File: config.mk
export PLATFORM = ihp-sg13g2
export DESIGN_NAME = mux41
export DESIGN_NICKNAME = d
export VERILOG_FILES = /design/src/rtl/mux41.sv
export SDC_FILE = /design/constraint.sdc
export NUM_CORES = 1
export LEC_CHECK = 0
export BUFFER_PORTS_ARGS = -buffer_cell sg13g2_buf_2
export CAP_MARGIN = 25
export CORE_AREA = 22 22 85 88
export CTS_BUF_LIST = sg13g2_buf_2
export DETAILED_ROUTE_END_ITERATION = 7
export DIE_AREA = 0 0 107 110
export PLACE_DENSITY = 0.3
export SETUP_SLACK_MARGIN = 0.5
export SYNTH_ARGS = -nofsm -noshare
export SYNTH_HDL_FRONTEND = slang
export SYNTH_SLANG_ARGS = --single-unit
File: constraint.sdc
create_clock -name clk -period 0.8 [get_ports clk]
set_input_delay 0.04 -clock clk [delete_from_list [all_inputs] [get_ports clk]]
set_output_delay 0.04 -clock clk [all_outputs]
set_load 0.02 [all_outputs]
File: src/rtl/mux41.sv
// Registered 4-to-1 selector: one of four WIDTH-bit sources, chosen by S,
// is captured with its select index and a valid flag on each enabled edge.
module mux41 #(
  parameter int WIDTH   = 1,
  parameter bit REG_OUT = 1'b1
) (
  input  logic             clk,
  input  logic             rst,
  input  logic             en,
  input  logic [1:0]       S,
  input  logic [WIDTH-1:0] D1,
  input  logic [WIDTH-1:0] D2,
  input  logic [WIDTH-1:0] D3,
  input  logic [WIDTH-1:0] D4,
  output logic [WIDTH-1:0] Y,
  output logic             Y_valid,
  output logic [1:0]       S_q
);

  logic [WIDTH-1:0] sel;

  // NOTE: the default arm makes the case full, so no latch can be inferred.
  always_comb begin
    case (S)
      2'b00:   sel = D1;
      2'b01:   sel = D2;
      2'b10:   sel = D3;
      default: sel = D4;
    endcase
  end

  // NOTE: sequential state uses non-blocking assignments so every register
  // samples pre-edge values; reset is synchronous and overrides en.
  always_ff @(posedge clk) begin
    if (rst) begin
      S_q     <= 2'b00;
      Y_valid <= 1'b0;
    end else if (en) begin
      S_q     <= S;
      Y_valid <= 1'b1;
    end
  end

  generate
    if (REG_OUT) begin : g_reg_out
      logic [WIDTH-1:0] y_q;

      always_ff @(posedge clk) begin
        if (rst)     y_q <= '0;
        else if (en) y_q <= sel;
      end

      assign Y = y_q;
    end else begin : g_comb_out
      // Combinational data path; only the side-band flags stay registered.
      assign Y = sel;
    end
  endgenerate

endmodule

* Yosys cells after proc, flatten, opt, wreduce, memory -nomap -nowiden
Index checks and enable logic that the tools add are counted.
Widths: inputs -> output; s select.
** Cells by class
- Equal/unequal tests :: 2
- Multiplexer cells :: 1
- Reductions and logical operators :: 1
** Operators with widths (count)
- $pmux 1 s3 :: 1
- $eq 2x1->1 const B :: 1
- $eq 2x2->1 const B :: 1
- $logic_not 2->1 :: 1
** Word-level totals
- Register bits :: 4
- Input bits :: 9
- Output and inout port bits :: 4
- Word-level logic and storage cells :: 7

* Depth between registers and ports, before layout
Gate-level depths: netlist of the first run.
- Depth in word-level cells :: 2
- Gate-level depth with buffers :: 3
- Depth with buffers taken out :: 3

* Worst setup path after synthesis of the first run
OpenSTA, ideal clock, no wires.
- Path type :: register -> register
- From :: reg Y (netlist name)
- To :: reg g_reg_out.y_q, in the netlist Y
- Library setup time :: 0.121 ns
- Data arrival time :: 0.405 ns
- Required time :: 0.679 ns
- Slack :: 0.274 ns
- Cell stages (with the launch flop) :: 4
- Buffers on the path :: 0
- Period minus slack after synthesis :: 0.526 ns
- Cells stage by stage :: dfrbpq_1 nor2b_1 a21oi_1 nor2_1
** RTL lines
- end signal: assignment :: line 50 : else if (en) y_q <= sel;
- end: declaration :: line 46 : logic [WIDTH-1:0] y_q;

==> results of run 1 <==
[how the worst max path moves through the flow]
stage	depth (start not counted)	start	slack, ns	end
final	3	Y$_SDFFE_PP0P_	0.31	Y$_SDFFE_PP0P_
after global routing	3	Y$_SDFFE_PP0P_	0.28	Y$_SDFFE_PP0P_
after CTS	3	Y$_SDFFE_PP0P_	0.31	Y$_SDFFE_PP0P_
after detailed placement	4	S[0]	0.24	Y$_SDFFE_PP0P_
after global placement	4	S[0]	0.24	Y$_SDFFE_PP0P_
after floorplan	3	Y$_SDFFE_PP0P_	0.31	Y$_SDFFE_PP0P_
[Yosys cell counts]
cell type and number:
dfrbpq_1 4, mux4_1 1, a21oi_1 3, tiehi 1, nor2b_1 1, nand2_1 2, nand2b_1 2, nor2_1 3
[state kept, by name (all words and copies together) (netlist names)]
name and count:
Y_valid 1, S_q 2, Y 1
[power by group]
group	total (mW)	switching (mW)	internal (mW)
clock	0.125	0.0514	0.0731
combinational	0.0657	0.0257	0.0400
sequential	0.293	0.00547	0.288
total	0.484	0.0826	0.401
[metrics by stage]
stage | utilization, % | total power [mW] | area, sq um
6_report | 13.70 | 0.4838 | 553.4
5_1_grt | 13.70 | 0.5079 | 553.4
4_1_cts | 13.47 | 0.4885 | 544.3
3_5_place_dp | 11.72 | 0.3475 | 473.6
3_3_place_gp | 11.72 | 0.3482 | 473.6
2_1_floorplan | - | 0.3178 | 364.7
[critical path, stage by stage, from the launching register on]
cell and delay, ns:
dfrbpq_2 0.19, nor2b_1 0.09, a21oi_1 0.04, nor2_1 0.05
[repair_timing]
| item | 4_1_cts | 5_1_grt |
|---|---|---|
| pin swaps | 0 | 1 |
| resized for setup | 3 | 2 |
| setup buffers | 0 | 0 |
| setup endpoints to repair | 8 | 8 |
[logic make-up after synthesis]
family / Yosys count / share of synthesized area, %
AND/OR/NAND/NOR: 8 / 19.13
flip-flops: 4 / 59.02
AO/OA/AOI/OAI: 3 / 8.197
multiplexers: 1 / 11.48
other: 1 / 2.186
[cell type report]
| class | instances | area (sq um) | share of cell area (%) |
|---|---|---|---|
| sequential | 4 | 203.2 | 36.72 |
| timing repair buffer | 12 | 152.4 | 27.54 |
| multi-input combinational | 12 | 141.5 | 25.57 |
| tie | 4 | 29.03 | 5.246 |
| clock buffer | 3 | 27.22 | 4.918 |
[routing by layer]
metal | up-vias | global-route usage (%) | routed length, um
Metal5 | - | 0 | 0
Metal4 | 0 | 0 | 0
Metal3 | 0 | 1.911 | 360
Metal2 | 71 | 2.941 | 474
Metal1 | 93 | - | -
==> impl_metrics.ini, run 1 <==
[logic_synthesis]
synthCells = 17
ys_seq_elements = 4
synth.yosys.seq_area_share_pct = 59.02
avgSynthCellArea_sq_um = 19.53
synthesis.area_sq_um = 332.0
yosysUniqueCellTypes = 8
synthTopCellsByArea = dfrbpq_1 59%, mux4_1 11%, a21oi_1 8.2%, nor2_1 6.6%, nand2b_1 5.5%
synth_top_cell_area_share_pct = 59.02
yosysWarnings = 1
synth_top_area_cell = dfrbpq_1

[layout]
finalNonFillerCells = 35
fin_nets = 46
area_growth_pct = 66.67
most-common-layout-cells = 12 x buf_2, 4 x dfrbpq_2, 4 x tiehi
drive_gt1_share_pct = 62.86
final_common_cell = buf_2
n_antenna_cell = 0
num-fill-cells = 307

[clock_network]
cts_tree = built
clock_latency_ns = 0.14
root_buffer = buf_2
clock_sinks = 4
clk_pin_slew_worst_paths_ns = 0.03
cts_made_buffers = 3
hold_buffers = 0
clockBufferDepth = 2
cts_max_level = 1

[floorplanning]
die_area_sq_mm = 0.01177
ios = 13
die_y_um = 110
row_count = 17
start_util_pct = 8.217
dieWidth_um = 107
core_sq_mm = 0.004041
n_tap_cell = 0

[timing]
fmax_mhz = 2056
hold-worst-slack_ns = 0.04908
slew_headroom_pct = 97.21
grt_setup_unrepaired = yes
period_needed_ns = 0.4865
fin_ws_ns = 0.3135
slew_violations = 0
finClkSkew_ns = 0
drv_fanout = 0
worstMarginPinSlew_ns = 0.07005
tns_ns = 0
min_period_over_period_pct = 60.81
setup_viol_count_final = 0
hold_viol_final = 0

[placement]
io_buffers = 12
dpl_worst_slack_ns = 0.2360
dpl.cell_count = 32
gp_congestion = 0.4531

[hold_path]
min_from = rst
hold_end = S_q[1]$_SDFFE_PP0P_
hold_path_class = primary input to flop
holdPathStages = 2

[critical_path]
r2r_end = Y$_SDFFE_PP0P_
worstPathRequired_ns = 0.82
ff2ff_path_depth = 3
cp-start-kind = flop
cp.arrival_ns = 0.51
cp_max_fo = 2
r2r_start = Y$_SDFFE_PP0P_
critPathKind = flop to flop
crit_path_end_kind = flop
rrSetupSlack_ns = 0.31

[status]
outcome = finished, final reports clean

[grt]
grt_pass1_vias = 196
antenna_found_initial = 0
track_usage_pct = 1.186
grt_pass1_wl_mm = 1.310
grt-ovfl-total = 0
grt_max_degree = 8

[run]
drv.max_cap_violation_count = 0

[route]
vias = 164
wl_um = 835
drt_pass1_iterations = 2
dr.first_iter.drc_count = 6
post_drt_wl_per_cell_um = 23.86
drc = 0
postRouteAntennaNets = 0
avgViaCountPerCell = 4.686

[pwr]
power-per-cell-area_mw_per_mm2 = 874.3
ir_worst_vdd_v = 0.0005262
power.leakage_nw = 219.6
Note: power is estimated with default switching activity, not from simulation.
==> inputs of run 2 (changes only) <==
--- a/config.mk
+++ b/config.mk
@@ -5,6 +5,7 @@
 export SDC_FILE = /design/constraint.sdc
 export NUM_CORES = 1
 export LEC_CHECK = 0
+export ABC_AREA = 1
 export BUFFER_PORTS_ARGS = -buffer_cell sg13g2_buf_2
 export CAP_MARGIN = 25
 export CORE_AREA = 22 22 85 88
==> impl_metrics.ini, run 2 <==
[run]
drv.max_cap_violation_count = 0

[grt]
grt_pass1_vias = 250
track_usage_pct = 1.366
antenna_found_initial = 0
grt-ovfl-total = 0
grt_max_degree = 6
grt_pass1_wl_mm = 1.504

[clock_network]
hold_buffers = 0
clock_latency_ns = 0.13
cts_made_buffers = 3
clk_pin_slew_worst_paths_ns = 0.03
cts_max_level = 1
clockBufferDepth = 2
root_buffer = buf_2
cts_setup_buffers = 0
cts_tree = built
clock_sinks = 4

[critical_path]
crit_path_end_kind = flop
cp.arrival_ns = 0.52
cp_slowest_cell = dfrbpq_2
rrSetupSlack_ns = 0.29
cp_max_fo = 2
worstPathRequired_ns = 0.81
path_cells = inv_2 -> a21oi_2 -> nand2_1 -> nor2b_1
cpLargestDelayFamily = flip-flops
max_stage_delay_ns = 0.19
cp-start-kind = flop
critical_path_buf_inv_count = 1
critPathKind = flop to flop

[pwr]
total_power_mw = 0.4964
power.leakage_nw = 216.1
power-per-cell-area_mw_per_mm2 = 824.1
ir_worst_vdd_v = 0.003231

[route]
post_drt_wl_per_cell_um = 21.56
dr_wl_metal4_um = 0
routed-wl-metal3_um = 547
postRouteAntennaNets = 0
drt_pass1_iterations = 2
drc = 0
dr.first_iter.drc_count = 10
drt-metal2-wl_um = 423
vias = 203
wl_um = 970
avgViaCountPerCell = 4.511

[layout]
final_common_cell = buf_2
fin_nets = 56
largest_reg_flops = 2
num-fill-cells = 313
finalNonFillerCells = 45
drive_gt1_share_pct = 57.78
n_antenna_cell = 0
area_growth_pct = 58.10
regMostFlops = S_q
most-common-layout-cells = 12 x buf_2, 6 x nand2_1, 4 x dfrbpq_2, 4 x tiehi, 3 x buf_8

[logic_synthesis]
ys.flop_type = dfrbpq_1
synthTopCellsByArea = dfrbpq_1 51%, nand2_1 11%, a21oi_1 7.1%, inv_1 5.7%, inv_4 5.7%
synthCells = 27
synth.yosys.seq_area_share_pct = 51.43
ys_seq_elements = 4
netlist_top_cells_count = 6 x nand2_1, 4 x dfrbpq_1, 4 x inv_1
synth_top_area_cell = dfrbpq_1
synth_top_cell_area_share_pct = 51.43
avgSynthCellArea_sq_um = 14.11
yosysWarnings = 1
synthesis.area_sq_um = 381.0
yosysUniqueCellTypes = 12
yosysMostFrequentCell = nand2_1

[floorplanning]
start_util_pct = 9.430
core_sq_mm = 0.004041
dieWidth_um = 107
row_count = 17
ios = 13
die_area_sq_mm = 0.01177
n_tap_cell = 0
die_y_um = 110

[timing]
hold-worst-slack_ns = 0.04797
tns_ns = 0
grt_setup_unrepaired = yes
worstMarginPinSlew_ns = 0.08739
slew_violations = 0
setup_viol_count_final = 0
drv_fanout = 0
period_needed_ns = 0.5091
fmax_mhz = 1964
slew_headroom_pct = 96.51
finClkSkew_ns = 0
fin_ws_ns = 0.2909
hold_viol_final = 0
min_period_over_period_pct = 63.64

[placement]
dpl_worst_slack_ns = 0.2873
dpl.cell_count = 42
gp_congestion = 0.4936
io_buffers = 12

[hold_path]
hold_path_class = primary input to flop

[status]
outcome = finished, final reports clean
-- run 2: cell types whose count changed in the layout (fill, tap and decap cells not counted), moves of 2 or more --
cell,before,now
inv_4,0,2
nand3_1,0,2
inv_2,0,2
nand2b_1,2,0
nand2_1,2,6
inv_1,0,2
-- run 2: where the power goes --
part / switching (mW) / internal (mW)
clock network: 0.0508 / 0.0731
registers: 0.00734 / 0.290
logic: 0.0344 / 0.0405
-- run 2: kinds of logic after synthesis --
logic type | count (synthesis) | synth area share, %
and+or+nand+nor | 12 | 25.71
buffers and inverters | 6 | 11.43
AOI/OAI and AO/OA | 4 | 9.524
DFF | 4 | 51.43
other | 1 | 1.905
-- run 2: path summary, 6_finish.rpt --
| path | from | endpoint | cells after the start |
|---|---|---|---|
| worst min register to register | Y_valid$_SDFFE_PP0P_ | Y_valid$_SDFFE_PP0P_ | 2 |
| worst max register to register | Y$_SDFFE_PP0P_ | Y$_SDFFE_PP0P_ | 4 |
| worst min-delay path | rst | Y_valid$_SDFFE_PP0P_ | 2 |
| worst max-delay path | Y$_SDFFE_PP0P_ | Y$_SDFFE_PP0P_ | 4 |
-- run 2: routing by layer --
metal,track usage (%),vias up,share of wire [%]
Metal5,0,-,0
Metal4,0,0,0
Metal3,2.866,0,56
Metal2,2.533,86,44
Metal1,-,117,-
-- run 2: metrics by stage --
| step | area, sq um | util, % |
|---|---|---|
| 4_1_cts | 602.4 | 14.91 |
| 3_5_place_dp | 531.6 | 13.16 |
| 6_report | 602.4 | 14.91 |
| 5_1_grt | 602.4 | 14.91 |
| 2_1_floorplan | 422.8 | - |
| 3_3_place_gp | 531.6 | 13.16 |
-- run 2: layout make-up --
| cell class | instances | area [sq um] | area share [%] |
|---|---|---|---|
| clock buffers | 3 | 27.22 | 4.518 |
| inverters | 6 | 47.17 | 7.831 |
| multi-input cells | 16 | 143.3 | 23.80 |
| flip-flops and latches | 4 | 203.2 | 33.73 |
| tie cells | 4 | 29.03 | 4.819 |
| repair buffers | 12 | 152.4 | 25.30 |
-- run 2: repair_timing --
| action | in CTS | in global routing |
|---|---|---|
| pin swaps | 1 | 0 |
| setup endpoints to repair | 8 | 8 |
| gates resized for setup | 3 | 0 |
| hold endpoints to repair | 0 | 0 |
